**src/rtl/i2s_stereo_serializer.sv**
```systemverilog
// Philips I2S serialiser: PCM frames arrive over valid/ready, are buffered in a small FIFO
// and are shifted out MSB first with a one-bit delay, all on the audio MCLK.
module i2s_stereo_serializer #(
  parameter int SAMPLE_WIDTH   = 16,
  parameter int SLOT_WIDTH     = 32,
  parameter int BCLK_DIV       = 4,
  parameter int FIFO_DEPTH     = 4,
  parameter bit MONO           = 1'b0,
  parameter int UNDERRUN_WIDTH = 8
) (
  input  logic                           clk,
  input  logic                           reset,
  input  logic signed [SAMPLE_WIDTH-1:0] sample_left,
  input  logic signed [SAMPLE_WIDTH-1:0] sample_right,
  input  logic                           sample_valid,
  output logic                           sample_ready,
  input  logic                           mute,
  output logic                           lrck,
  output logic                           dac,
  output logic                           bit_tick,
  output logic [UNDERRUN_WIDTH-1:0]      underrun_count
);
  localparam int FRAME_BITS = 2 * SLOT_WIDTH;
  localparam int DIV_W      = $clog2(BCLK_DIV);
  localparam int BIT_W      = $clog2(FRAME_BITS);
  localparam int PTR_W      = $clog2(FIFO_DEPTH);
  localparam int CNT_W      = PTR_W + 1;
  localparam int SIDX_W     = (SAMPLE_WIDTH > 1) ? $clog2(SAMPLE_WIDTH) : 1;

  localparam logic [DIV_W-1:0] DIV_LAST  = DIV_W'(BCLK_DIV - 1);
  localparam logic [BIT_W-1:0] BIT_LAST  = BIT_W'(FRAME_BITS - 1);
  localparam logic [BIT_W-1:0] SLOT_LEN  = BIT_W'(SLOT_WIDTH);
  localparam logic [CNT_W-1:0] FIFO_FULL = CNT_W'(FIFO_DEPTH);

  function automatic logic [UNDERRUN_WIDTH-1:0] sat_inc(input logic [UNDERRUN_WIDTH-1:0] v);
    sat_inc = (&v) ? v : v + 1'b1;
  endfunction

  // Slot position 0 is the Philips delay bit; positions past the sample are padding.
  function automatic logic slot_bit(input logic signed [SAMPLE_WIDTH-1:0] s,
                                    input logic [BIT_W-1:0] p);
    logic [SIDX_W-1:0] idx;
    idx      = SIDX_W'(SAMPLE_WIDTH - int'(p));
    slot_bit = (p != '0) && (int'(p) <= SAMPLE_WIDTH) && s[idx];
  endfunction

  logic [DIV_W-1:0] div_cnt_p0;
  logic [BIT_W-1:0] bit_cnt_p0;
  logic [BIT_W-1:0] bit_nxt;
  logic [BIT_W-1:0] slot_pos;
  logic             div_wrap;
  logic             fetch;
  logic             lrck_nxt;

  logic signed [SAMPLE_WIDTH-1:0] fifo_left  [FIFO_DEPTH];
  logic signed [SAMPLE_WIDTH-1:0] fifo_right [FIFO_DEPTH];
  logic [PTR_W-1:0] wr_ptr;
  logic [PTR_W-1:0] rd_ptr;
  logic [CNT_W-1:0] fifo_cnt;
  logic             fifo_full;
  logic             fifo_empty;
  logic             push;
  logic             pop;

  logic signed [SAMPLE_WIDTH-1:0] frame_left_p0;
  logic signed [SAMPLE_WIDTH-1:0] frame_right_p0;
  logic lrck_p1;
  logic dac_p1;
  logic tick_p1;

  assign div_wrap = (div_cnt_p0 == DIV_LAST);
  assign fetch    = div_wrap && (bit_cnt_p0 == BIT_LAST);
  assign bit_nxt  = (bit_cnt_p0 == BIT_LAST) ? '0 : bit_cnt_p0 + 1'b1;
  assign lrck_nxt = (bit_nxt >= SLOT_LEN);
  assign slot_pos = lrck_nxt ? bit_nxt - SLOT_LEN : bit_nxt;

  assign fifo_full    = (fifo_cnt == FIFO_FULL);
  assign fifo_empty   = (fifo_cnt == '0);
  assign sample_ready = !fifo_full && !reset;
  assign push         = sample_valid && sample_ready;
  assign pop          = fetch && !fifo_empty;

  // Stage 0: FIFO storage, frame register and bit/divider counters
  always_ff @(posedge clk) begin
    if (push) begin
      fifo_left[wr_ptr]  <= sample_left;
      fifo_right[wr_ptr] <= MONO ? sample_left : sample_right;
    end
  end

  always_ff @(posedge clk) begin
    if (reset) begin
      wr_ptr   <= '0;
      rd_ptr   <= '0;
      fifo_cnt <= '0;
    end else begin
      if (push) wr_ptr <= wr_ptr + 1'b1;
      if (pop)  rd_ptr <= rd_ptr + 1'b1;
      case ({push, pop})
        2'b10:   fifo_cnt <= fifo_cnt + 1'b1;
        2'b01:   fifo_cnt <= fifo_cnt - 1'b1;
        default: ;
      endcase
    end
  end

  // An empty FIFO at fetch leaves the previous frame in place so it simply repeats.
  always_ff @(posedge clk) begin
    if (reset) begin
      frame_left_p0  <= '0;
      frame_right_p0 <= '0;
      underrun_count <= '0;
    end else if (fetch) begin
      if (pop) begin
        frame_left_p0  <= fifo_left[rd_ptr];
        frame_right_p0 <= fifo_right[rd_ptr];
      end else begin
        underrun_count <= sat_inc(underrun_count);
      end
    end
  end

  // Stage 1: serial outputs, reloaded on the edge where the divider returns to 0
  always_ff @(posedge clk) begin
    if (reset) begin
      div_cnt_p0 <= '0;
      bit_cnt_p0 <= '0;
      lrck_p1    <= 1'b0;
      dac_p1     <= 1'b0;
      tick_p1    <= 1'b0;
    end else begin
      div_cnt_p0 <= div_wrap ? '0 : div_cnt_p0 + 1'b1;
      tick_p1    <= div_wrap;
      if (div_wrap) begin
        bit_cnt_p0 <= bit_nxt;
        lrck_p1    <= lrck_nxt;
        dac_p1     <= !mute && slot_bit(lrck_nxt ? frame_right_p0 : frame_left_p0, slot_pos);
      end
    end
  end

  assign lrck     = lrck_p1;
  assign dac      = dac_p1;
  assign bit_tick = tick_p1;

endmodule

```
**config.mk**
```make
export PLATFORM = ihp-sg13g2
export DESIGN_NAME = i2s_stereo_serializer
export DESIGN_NICKNAME = d
export VERILOG_FILES = /design/src/rtl/i2s_stereo_serializer.sv
export SDC_FILE = /design/constraint.sdc
export NUM_CORES = 1
export LEC_CHECK = 0
export BUFFER_PORTS_ARGS = -buffer_cell sg13g2_buf_2
export CAP_MARGIN = 20
export CORE_MARGIN = 24
export CORE_UTILIZATION = 25
export DETAILED_ROUTE_END_ITERATION = 7
export SLEW_MARGIN = 10
export SYNTH_ARGS = -nofsm -noshare
export SYNTH_HDL_FRONTEND = slang
export SYNTH_SLANG_ARGS = --single-unit
```
**constraint.sdc**
```tcl
create_clock -name clk -period 1.5 [get_ports clk]
set_clock_uncertainty 0.1 [all_clocks]
set_input_delay 0.15 -clock clk [delete_from_list [all_inputs] [get_ports clk]]
set_output_delay 0.15 -clock clk [all_outputs]
set_load 0.005 [all_outputs]
```
== After elaboration in Yosys (flattened, before gate mapping) ==
Memories as Yosys holds them, arrays and structs flattened. A register that Yosys moved wholly into a read port is not among the register bits.
Cells that the tools add are included.

* Memories kept: 2
* Memory bits (read-only): 0
* Bits in writable memories: 128
* Register bits after elaboration: 26
* Word-level logic and storage cells: 56
* Bits in latches: 0
* Input bits: 36
* Output and inout bits: 12

* $lt $le $gt $ge: 3
* Shift-type cells: 0
* Eq/ne operators: 5
* Mux-type cells: 8
* Add/subtract/negate cells: 9
* Bitwise logic cells: 2
* Reductions and logical operators: 18
* $mul: 0
* Div/mod/pow operators: 0

{| class="wikitable"
|+ Memories
! memory !! words !! bits a word !! rd ports !! clocked after memory_dff !! wr ports !! line !! text
|-
| fifo_left || 4 || 16 || 1 || 1 || 1 || 55 || <nowiki>logic signed [SAMPLE_WIDTH-1:0] fifo_left [FIFO_DEPTH];</nowiki>
|-
| fifo_right || 4 || 16 || 1 || 1 || 1 || 56 || <nowiki>logic signed [SAMPLE_WIDTH-1:0] fifo_right [FIFO_DEPTH];</nowiki>
|}

{| class="wikitable"
|+ Operators by type and width
! kind !! count
|-
| 2-to-1 mux 16 bit || 1
|-
| 2-to-1 mux 6 bit || 2
|-
| adder 8 x 1 -> 8 bit (second input constant) || 1
|-
| AND reduction 8 bit || 1
|-
| logical AND 1 bit || 7
|-
| adder 2 x 1 -> 2 bit (second input constant) || 3
|-
| adder 6 x 1 -> 6 bit (second input constant) || 1
|-
| == test 6 bit (second input constant) || 1
|-
| >= comparator 6 bit (second input constant) || 1
|-
| less-or-equal comparator 6 x 5 -> 1 bit (second input constant) || 1
|-
| case mux 3 bit (2 select lines) || 1
|-
| nonzero test 6 bit || 1
|-
| subtractor 6 bit (second input constant) || 1
|-
| < comparator 4 x 5 -> 1 bit (second input constant) || 1
|-
| binary-select mux 1 bit (select 4 bit) || 1
|-
| == test 2 bit (second input constant) || 2
|-
| zero test 1 bit || 4
|-
| subtractor 1 x 4 -> 4 bit (first input constant) || 1
|-
| adder 3 x 1 -> 3 bit (second input constant) || 1
|-
| == test 3 bit (second input constant) || 1
|-
| zero test 3 bit || 1
|-
| 2-to-1 mux 1 bit || 3
|-
| AND reduction 3 bit || 1
|-
| subtractor 3 x 1 -> 3 bit (second input constant) || 1
|-
| other kinds (5) || 6
|}

== Logic depth before layout (Yosys ltp) ==
Gate-level depths: netlist of run 1.

* Word-level depth: 9
* Depth in mapped cells: 10

== Least setup slack after synthesis of run 1 ==
OpenSTA, ideal clock, no wires.

* Path type: flip-flop to flip-flop
* Start point: register div_cnt_p0[0]
* End point: register underrun_count[5]
* Buffers on the path: 2
* Data arrival time: 1.094 ns
* Data required time: 1.280 ns
* Stages on the path, launching flop included: 9
* Slack: 0.186 ns
* Cells stage by stage: dfrbpq_1 -> and4_1 -> buf_4 -> nand3_1 -> buf_4 -> nor4_2 -> nand3_1 -> xor2_1 -> nor2_2

* Cells in the longest elaborated chain, start to end: 5

{| class="wikitable"
|+ RTL lines
! what !! line !! text
|-
| from (decl) || 47 || <nowiki>logic [DIV_W-1:0] div_cnt_p0;</nowiki>
|-
| from (signal assigned) || 132 || <nowiki>div_cnt_p0 <= div_wrap ? '0 : div_cnt_p0 + 1'b1;</nowiki>
|-
| == test 2 bit (*) || 71 || <nowiki>assign div_wrap = (div_cnt_p0 == DIV_LAST);</nowiki>
|-
| logical AND 1 bit (*) || 72 || <nowiki>assign fetch = div_wrap && (bit_cnt_p0 == BIT_LAST);</nowiki>
|-
| logical AND 1 bit || 81 || <nowiki>assign pop = fetch && !fifo_empty;</nowiki>
|-
| NOT 1 bit (no line) || - ||
|-
| AND reduction 3 bit (no line) (*) || - ||
|-
| to (signal assigned) || 118 || <nowiki>underrun_count <= sat_inc(underrun_count);</nowiki>
|-
| to (decl) || 21 || <nowiki>output logic [UNDERRUN_WIDTH-1:0] underrun_count</nowiki>
|}

Mark *: on every way between the ends. The rest lies on a longest branch, timed or not.
A chain may end at the register's enable or synchronous reset.

== Worst setup path in the final report of run 1 ==
* Start point: register bit_cnt_p0[1]
* End point: register dac_p1, in the netlist dac

* Cells in the longest elaborated chain, start to end: 9
* Elaborated cells on any way between the ends: 15
* Those cells by class: add/sub (3); order compare (2); eq/ne (1); mux (5); reduce/logical (4)

{| class="wikitable"
|+ RTL lines
! what !! line !! text
|-
| from (decl) || 48 || <nowiki>logic [BIT_W-1:0] bit_cnt_p0;</nowiki>
|-
| from (signal assigned) || 135 || <nowiki>bit_cnt_p0 <= bit_nxt;</nowiki>
|-
| adder 6 x 1 -> 6 bit or == test 6 bit (tied branches) || 73 || <nowiki>assign bit_nxt = (bit_cnt_p0 == BIT_LAST) ? '0 : bit_cnt_p0 + 1'b1;</nowiki>
|-
| 2-to-1 mux 6 bit (*) || 73 ||
|-
| subtractor 6 bit or >= comparator 6 bit (tied branches) || 75, 74 ||
|-
| 2-to-1 mux 6 bit || 75 || <nowiki>assign slot_pos = lrck_nxt ? bit_nxt - SLOT_LEN : bit_nxt;</nowiki>
|-
| subtractor 1 x 4 -> 4 bit || 43 || <nowiki>idx = SIDX_W'(SAMPLE_WIDTH - int'(p));</nowiki>
|-
| binary-select mux 1 bit (select 4 bit) || 44 || <nowiki>slot_bit = (p != '0) && (int'(p) <= SAMPLE_WIDTH) && s[idx];</nowiki>
|-
| 2-to-1 mux 1 bit (implied by the code) || 44 ||
|-
| logical AND 1 bit (*) || 44 ||
|-
| logical AND 1 bit (*) || 137 || <nowiki>dac_p1 <= !mute && slot_bit(lrck_nxt ? frame_right_p0 : frame_left_p0, slot_pos);</nowiki>
|-
| to (signal assigned) || 137 ||
|-
| to (decl) || 68 || <nowiki>logic dac_p1;</nowiki>
|}

Mark *: on every way between the ends. The rest lies on a longest branch, timed or not. The select of a mux whose other input is x is not followed.

==> results of run 1 <==
final timing paths:
path,startpoint,endpoint,cells after the start
max,bit_cnt_p0[1]$_SDFFE_PP0P_,dac$_SDFFE_PP0P_,7
min,frame_right_p0[4]$_SDFFE_PP0P_,frame_right_p0[4]$_SDFFE_PP0P_,2
max reg2reg,bit_cnt_p0[1]$_SDFFE_PP0P_,dac$_SDFFE_PP0P_,7
min reg2reg,frame_right_p0[4]$_SDFFE_PP0P_,frame_right_p0[4]$_SDFFE_PP0P_,2
metal layers:
layer / GRT usage (%) / routed length, um / vias to the layer above
Metal5: 0 / 0 / -
Metal3: 7.080 / 12710 / 42
Metal2: 9.347 / 13850 / 2379
Metal4: 0 / 270 / 0
Metal1: - / - / 2954
registers in the layout, summed over array words and instances (netlist names):
name and cells:
underrun_count 8, div_cnt_p0 2, bit_cnt_p0 6, wr_ptr 2
frame_left_p0 16, bit_tick 1, rd_ptr 2, fifo_cnt 3
frame_right_p0 16, fifo_right 64, fifo_left 64, dac 1
per-stage QoR:
step	setup slack [ns]	util (%)	instance area, um^2
floorplan	0.1860	-	16920
global placement	0.07485	28.59	17530
detailed placement	0.05754	28.59	17530
CTS	0.04469	32.04	19650
global route	0.01208	32.06	19660
finish	0.09113	32.06	19660
cells by family (layout without fill, tap and decap cells):
family	after synthesis	count (layout)
other cells	1	185
simple gates	158	158
buf+inv	53	216
flops	185	185
compound gates	49	49
mux	174	174
xor+xnor	19	19
worst register-to-register path, stage by stage (launching register included):
cell	delay, ns
dfrbpq_1	0.22
buf_1	0.22
nand3_1	0.13
mux2_1	0.13
a21oi_1	0.08
or4_1	0.10
nand4_1	0.08
a221oi_1	0.19
area by class of cell:
class,count,area [um^2]
fillers,3892,41660
multi-input cells,400,5919
inverters,4,21.77
tie cells,185,1343
clock buffers,49,1504
clock inverters,7,38.10
repair buffers,156,1773
flip-flops and latches,185,9065
layout by cell type (no fill, tap or decap), types with 16 or more instances in the layout:
cell | synthesis | final
tiehi | 1 | 185
dfrbpq_1 | 185 | 184
mux2_1 | 140 | 140
nand2_1 | 75 | 75
buf_2 | 13 | 70
buf_8 | 5 | 41
a21oi_1 | 37 | 37
dlygate4sd3_1 | 0 | 35
mux4_1 | 34 | 34
buf_1 | 15 | 34
nor2_1 | 24 | 24
nand3_1 | 18 | 18
buf_16 | 0 | 16
power groups by stage:
stage	sequential, mW	combinational, mW	clock, mW
2_1_floorplan	7.79	0.638	0
3_3_place_gp	7.87	0.782	0
3_5_place_dp	7.88	0.795	0
4_1_cts	7.83	0.865	4.82
5_1_grt	7.87	0.948	5.05
6_report	7.82	0.857	4.75
what timing repair did:
item / in CTS / in global routing
resized for setup: 0 / 5
setup buffers: 0 / 0
hold buffers: 35 / 0
endpoints found under the hold margin: 136 / 0
setup endpoints to repair: 0 / 17
==> metrics.txt, run 1 <==
CTS HTree Levels 5; GPL Wtd Cong 0.4842; count leader, synth dfrbpq_1; core area 0.06133 mm^2; clk slew on worst S/H paths 0.03 ns; failing checks max-fanout violations; mux cell area share after synthesis 24.62%; largest net degree at the start of global routing 17; Final nets 1017; Pins Over Slew Limit 0; Worst Path Buf+Inv 1; crit path kind reg2reg; Final Power 13.43 mW; Die ar. 0.08860 mm^2; Hold Violations, Final 0; Num CTS Buffers 49; Top Ports 48; Yosys top cell by area dfrbpq_1; Tmin final 1.409 ns; status finished, violations left; Setup Viol. Count Final 0; final wirelength 26.83 mm; dpl hpwl 20.25 mm; xor/xnor share of the synthesized area 1.770%; drt drc 0; post-synthesis simple-gate area fraction 8.500%; Ys Warns 1; sequential area share after synthesis 58.16%; synthesis-stage register bit count 185; setup_tns 0 ns; GRT Overall Usage 4.056%; area share of the largest cell type after synthesis 58.16%; # rows 65; Crit. End Element register; WP data arrival 1.53 ns; top post-synthesis cells by area dfrbpq_1 58%, mux2_1 16%, mux4_1 8.3%, nand2_1 3.5%, a21oi_1 2.2%; well-tap cell count 0; number of max-cap violations 0; Logic pwr share 6.4%; root buf cell buf_8; initial antenna violation count 0; pins over their fanout limit 1; main combinational cell family by area after synthesis multiplexers; worst hold-check path type reg2reg; clock network power share 35.4%; Die Width 297.7 um; Die H 297.7 um; Slew HR 89.04%; Sw Share 15.61%; area delta synth->final 26.19%; Critical Path Max Stage Delay 0.22 ns; number of iterations in the first detailed-routing pass 4; Worst EP required 1.62 ns; drt wl/cell 27.21 um; worst-skew pair later-pin latency 0.37 ns; critical path peak fanout 8; Synth Instances 639; count of cell types in the netlist 36; PortBufs 47; Mapped Avg Cell Area 24.39 um^2; CP max-delay cell dfrbpq_1; Max Fclk 709.8 MHz; antenna-violating nets left 0; Initial DRC Count 239; global-route wire length before repair 41.90 mm; RSZ-0062 raised after global routing false; Critical Path Source Type register; CTS sink cnt 185; worst-margin pin slew 0.2748 ns; Min Hold Slack 0.1965 ns; n_diodes 0; Cell Chain, Critical Path buf_1 > nand3_1 > mux2_1 > a21oi_1 > or4_1 > nand4_1 > a221oi_1; Vias/cell 5.451; vias in the first global route 6096; placed cell count 895; static leakage 2731 nW; CP top delay family simple AND/OR/NAND/NOR gates; Final Instance Count excl. Fillers 986; worst reg-to-reg setup slack 0.09 ns; peak supply drop 8533 uV; Net Sw Power 2.096 mW; Compound-Gate Fraction of Synth Area 3.062%; commonest cells in the netlist 185 x dfrbpq_1, 140 x mux2_1, 75 x nand2_1; Int Pwr 11.33 mW; CTS tree done; Congestion Overflow GR 0; Initial Util 25.41%; Post-Syn Area 0.01558 mm^2; Final Cycle Share 93.92%; Max Root-Sink Buffers 3; Main synth FF type dfrbpq_1; PD cells 683.1 mW/mm^2; share of cells above drive strength 1 14.71%; via count 5375; Seq pwr share 58.2%
No activity file was read; power rests on OpenSTA's default activity.
==> run 2: changes to the inputs <==
- CORE_UTILIZATION: 25 -> 55
- PLACE_DENSITY: not set -> 0.76
==> run 2 against run 1 <==
Against the previous run:
- wire length fell by 2.1%
- the flow still finishes with violations (max-fanout violations)
- maximum frequency decreased by 0.50%
- combinational power up 2%
- sequential power barely moved
- global-route usage increased by 3.4 points
- total power down 0.19%
- sequential cell count is the same
==> metrics.txt, run 2 (synthesis gave the netlist of run 1 again) <==
status finished, violations left; failing checks max-fanout violations; WP data arrival 1.55 ns; Hold Violations, Final 0; Logic pwr share 6.5%; Die ar. 0.04679 mm^2; drt wl/cell 26.64 um; well-tap cell count 0; GRT Overall Usage 7.506%; clock network power share 35.0%; Die H 216.3 um; antenna-violating nets left 0; Num CTS Buffers 49; # rows 43; Die Width 216.3 um; Top Ports 48; GPL Wtd Cong 0.4933; Int Pwr 11.33 mW; final wirelength 26.27 mm; n_diodes 0; DR top layer Metal4; PortBufs 47; worst-skew pair later-pin latency 0.37 ns; pins over their fanout limit 1; peak supply drop 45010 uV; root buf cell buf_8; Top Registers fifo_left x64, fifo_right x64; Slew HR 89.50%; Congestion Overflow GR 0; Vias/cell 5.675; Min Hold Slack 0.2039 ns; clk slew on worst S/H paths 0.03 ns; static leakage 633.2 nW; share of cells above drive strength 1 14.00%; Sw Share 15.47%; worst hold-check path type reg2reg; Pins Over Slew Limit 0; fin area 0.01960 mm^2; dpl hpwl 19.36 mm; Max Root-Sink Buffers 3; Placed Area 0.01742 mm^2; RSZ-0062 raised after global routing false; worst-margin pin slew 0.2632 ns; number of max-cap violations 0; Initial Util 57.06%; vias in the first global route 6060; Seq pwr share 58.5%; Tmin final 1.416 ns; number of iterations in the first detailed-routing pass 4; critical path peak fanout 6; Crit. End Element register; largest net degree at the start of global routing 17; global-route wire length before repair 41.43 mm; Max Fclk 706.2 MHz; CTS sink cnt 185; length of routed Metal3 wiring 10.96 mm; drt drc 0; via count 5596; core area 0.02731 mm^2; Final Cycle Share 94.40%; Worst EP required 1.63 ns; Net Sw Power 2.074 mW; PnR worst setup slack 0.08402 ns; PD cells 683.9 mW/mm^2; commonest non-fill, non-tap cells in the layout 185 x dfrbpq_1, 185 x tiehi, 140 x mux2_1; Setup Viol. Count Final 0; CTS tree done; Metal2 wire length 14.98 mm; Critical Path Source Type register; initial antenna violation count 0; Metal4 routed WL 329 um; area delta synth->final 25.79%; Final nets 1017; CTS HTree Levels 5; setup_tns 0 ns; pre-CTS setup slack 0.03021 ns; Initial DRC Count 242; crit path kind reg2reg
-- run 2: cell types whose count changed in the layout (fill, tap and decap cells not counted) --
cell / delta
buf_1: +7
buf_2: -5
buf_8: -4
buf_4: +2
and2_1: -1
and2_2: +1
dfrbpq_1: +1
dfrbpq_2: -1
nand2_1: -1
nand2_2: +1
nand2b_1: +1
nand2b_2: -1
-- run 2: timing repair --
item | CTS | global route
endpoints found under the setup margin | 0 | 80
hold endpoints to repair | 131 | 0
hold buffers | 35 | 0
setup buffers | 0 | 2
gates resized for setup | 0 | 12
-- run 2: cell type report --
class / instances / area, um^2
fillers: 1108 / 7706
clock inverters: 7 / 38.10
tie cells: 185 / 1343
inverters: 4 / 21.77
clock buffers: 49 / 1504
repair buffers: 156 / 1713
multi-input cells: 400 / 5919
flip-flops and latches: 185 / 9063
-- run 2: stage by stage --
step | power (mW) | std cells | util (%)
6_report | 13.41 | 986 | 71.78
5_1_grt | 13.79 | 986 | 71.78
4_1_cts | 13.45 | 984 | 71.53
3_5_place_dp | 8.697 | 893 | 63.79
3_3_place_gp | 8.625 | 893 | 63.79
2_1_floorplan | 8.426 | 823 | -
-- run 2: final timing paths --
check	start	endpoint	slack [ns]	cells after the start
max	bit_cnt_p0[4]$_SDFFE_PP0P_	dac$_SDFFE_PP0P_	0.08	7
min	frame_left_p0[11]$_SDFFE_PP0P_	frame_left_p0[11]$_SDFFE_PP0P_	0.20	2
max reg2reg	bit_cnt_p0[4]$_SDFFE_PP0P_	dac$_SDFFE_PP0P_	0.08	7
min reg2reg	frame_left_p0[11]$_SDFFE_PP0P_	frame_left_p0[11]$_SDFFE_PP0P_	0.20	2
-- run 2: power groups by stage --
| stage | logic [mW] | registers, mW | clock network, mW |
|---|---|---|---|
| floorplan | 0.638 | 7.79 | 0 |
| global placement | 0.772 | 7.85 | 0 |
| detailed placement | 0.798 | 7.90 | 0 |
| CTS | 0.865 | 7.84 | 4.74 |
| global route | 0.950 | 7.89 | 4.95 |
| finish | 0.874 | 7.84 | 4.70 |
-- run 2: routing by layer --
metal   vias up  GRT usage (%)
Metal1     2959              -
Metal2     2565          19.57
Metal3       72          11.33
Metal4        0              0
Metal5        -              0
-- run 2: worst max-delay path, stage by stage, from the launching register on --
cell and delay (ns):
dfrbpq_1 0.21, and3_1 0.16, buf_1 0.16, mux2_1 0.14, and4_1 0.16, or4_1 0.10
nand4_1 0.09, a221oi_1 0.16
==> run 3: changes to the inputs <==
- CAP_MARGIN: 20 -> not set
- SETUP_SLACK_MARGIN: not set -> 0.1
- clock period: 1.5 -> 1.4 ns (I/O delays scaled with it)
==> run 3 against run 2 <==
Against the previous run:
- sequential share of layout area decreased by 1.0 points
- highest routed layer unchanged
- design area grew 2.3%
- non-clock buffer count up 19
- final cell count increased by 1.9%
- the flow still finishes with violations (max-fanout violations)
- clock power rose by 7.2%
- register-to-register slack hardly changed
- die area unchanged
==> metrics.txt, run 3 (synthesis gave the netlist of run 1 again) <==
global-route wire length before repair 41.80 mm; Final Cycle Share 93.20%; failing checks max-fanout violations; Placed Area 0.01749 mm^2; root buf cell buf_8; Util after Layout 73.45%; Congestion Overflow GR 0; Crit. End Element register; fin area 0.02006 mm^2; Final nets 1036; crit path kind reg2reg; initial antenna violation count 0; GRT Overall Usage 7.521%; Tmin final 1.305 ns; Slew HR 89.68%; pre-CTS setup slack -0.01318 ns; n_diodes 0; worst-margin pin slew 0.2588 ns; CP top delay family simple AND/OR/NAND/NOR gates; GPL Wtd Cong 0.4790; Num CTS Buffers 49; drt wl/cell 26.21 um; Fillers 1062; PortBufs 47; CTS HTree Levels 5; status finished, violations left; Critical Path Max Stage Delay 0.19 ns; dpl hpwl 19.43 mm; Max Root-Sink Buffers 3; Top Ports 48; Worst Path Buf+Inv 1; number of iterations in the first detailed-routing pass 4; # rows 43; Initial Util 57.06%; RSZ-0062 raised after global routing true; Worst EP required 1.55 ns; PnR worst setup slack 0.09525 ns; worst-skew pair later-pin latency 0.37 ns; Die Width 216.3 um; via count 5637; antenna-violating nets left 0; commonest non-fill, non-tap cells in the layout 185 x tiehi, 179 x dfrbpq_1, 140 x mux2_1; area delta synth->final 28.71%; worst hold-check path type reg2reg; register area 0.009074 mm^2; CP max-delay cell nor4_2; area occupied by multi-input gates 0.005975 mm^2; WP data arrival 1.46 ns; pins over their fanout limit 1; Critical Path Source Type register; peak supply drop 10570 uV; setup_tns 0 ns; drt drc 0; commonest non-fill, non-tap cell in the layout tiehi; Max Fclk 766.4 MHz; Die ar. 0.04679 mm^2; Initial DRC Count 249; final wirelength 26.34 mm; most frequent CP cell nand3_1; core area 0.02731 mm^2; Top Registers fifo_left x64, fifo_right x64; PD cells 717.7 mW/mm^2; vias in the first global route 6168; clk slew on worst S/H paths 0.03 ns; number of max-cap violations 0; Setup Viol. Count Final 0; static leakage 619.7 nW; Cell Chain, Critical Path and3_1 > nand3_1 > buf_2 > nor4_2 > nand3_1 > xor2_1 > nor2_2; Vias/cell 5.609; CTS tree done; Hold Violations, Final 0; well-tap cell count 0; critical path peak fanout 6; share of cells above drive strength 1 16.62%; Die H 216.3 um; worst reg-to-reg setup slack 0.1 ns; largest net degree at the start of global routing 17; Pins Over Slew Limit 0; CTS sink cnt 185
==> run 3: cell count changes in the layout (fill, tap and decap cells not counted), sizes merged <==
cell  previous run  this run
buf            170       189
==> run 3: metrics by stage <==
stage               cells  total power, mW  hold WS (ns)
detailed placement    894            9.319        0.1959
global placement      894            9.250        0.1873
finish               1005            14.39        0.2041
floorplan             823            9.028        0.1712
CTS                   990            14.41        0.2032
global route         1005            14.80        0.2208
==> run 3: path summary, 6_finish.rpt <==
| check | from | endpoint | depth (start not counted) |
|---|---|---|---|
| hold / removal | frame_right_p0[4]$_SDFFE_PP0P_ | frame_right_p0[4]$_SDFFE_PP0P_ | 2 |
| setup / recovery | bit_cnt_p0[2]$_SDFFE_PP0P_ | underrun_count[5]$_SDFFE_PP0P_ | 7 |
| hold reg to reg | frame_right_p0[4]$_SDFFE_PP0P_ | frame_right_p0[4]$_SDFFE_PP0P_ | 2 |
| setup reg to reg | bit_cnt_p0[2]$_SDFFE_PP0P_ | underrun_count[5]$_SDFFE_PP0P_ | 7 |
==> run 3: power by group <==
part           total (mW)  switching, mW  internal [mW]
Combinational       0.958          0.336          0.621
Clock                5.04           1.64           3.40
Sequential           8.39          0.261           8.13
==> run 3: per-layer routing <==
metal	GRT usage, %	wire length (um)	vias to the layer above
Metal3	11.77	11150	67
Metal5	0	0	-
Metal1	-	-	3000
Metal4	0.2122	550	0
Metal2	18.87	14640	2570
==> run 3: final cells by class <==
cell class	count	area share (%)
Sequential cell	185	45.24
Multi-Input combinational cell	400	29.79
Timing Repair Buffer	175	10.48
Clock buffer	49	7.500
Tie cell	185	6.694
Clock inverter	7	0.1900
Inverter	4	0.1086
==> run 3: timing repair <==
action,CTS,global route
pin swaps,3,8
hold buffers,35,0
gates resized for setup,13,45
cloned,0,0
endpoints found under the hold margin,139,0
setup endpoints to repair,129,125
setup buffers,5,15
==> run 3: worst reg2reg max path: stages, from the launching register on <==
cell	delay [ns]
dfrbpq_1	0.18
and3_1	0.16
nand3_1	0.09
buf_2	0.14
nor4_2	0.19
nand3_1	0.13
xor2_1	0.14
nor2_2	0.05
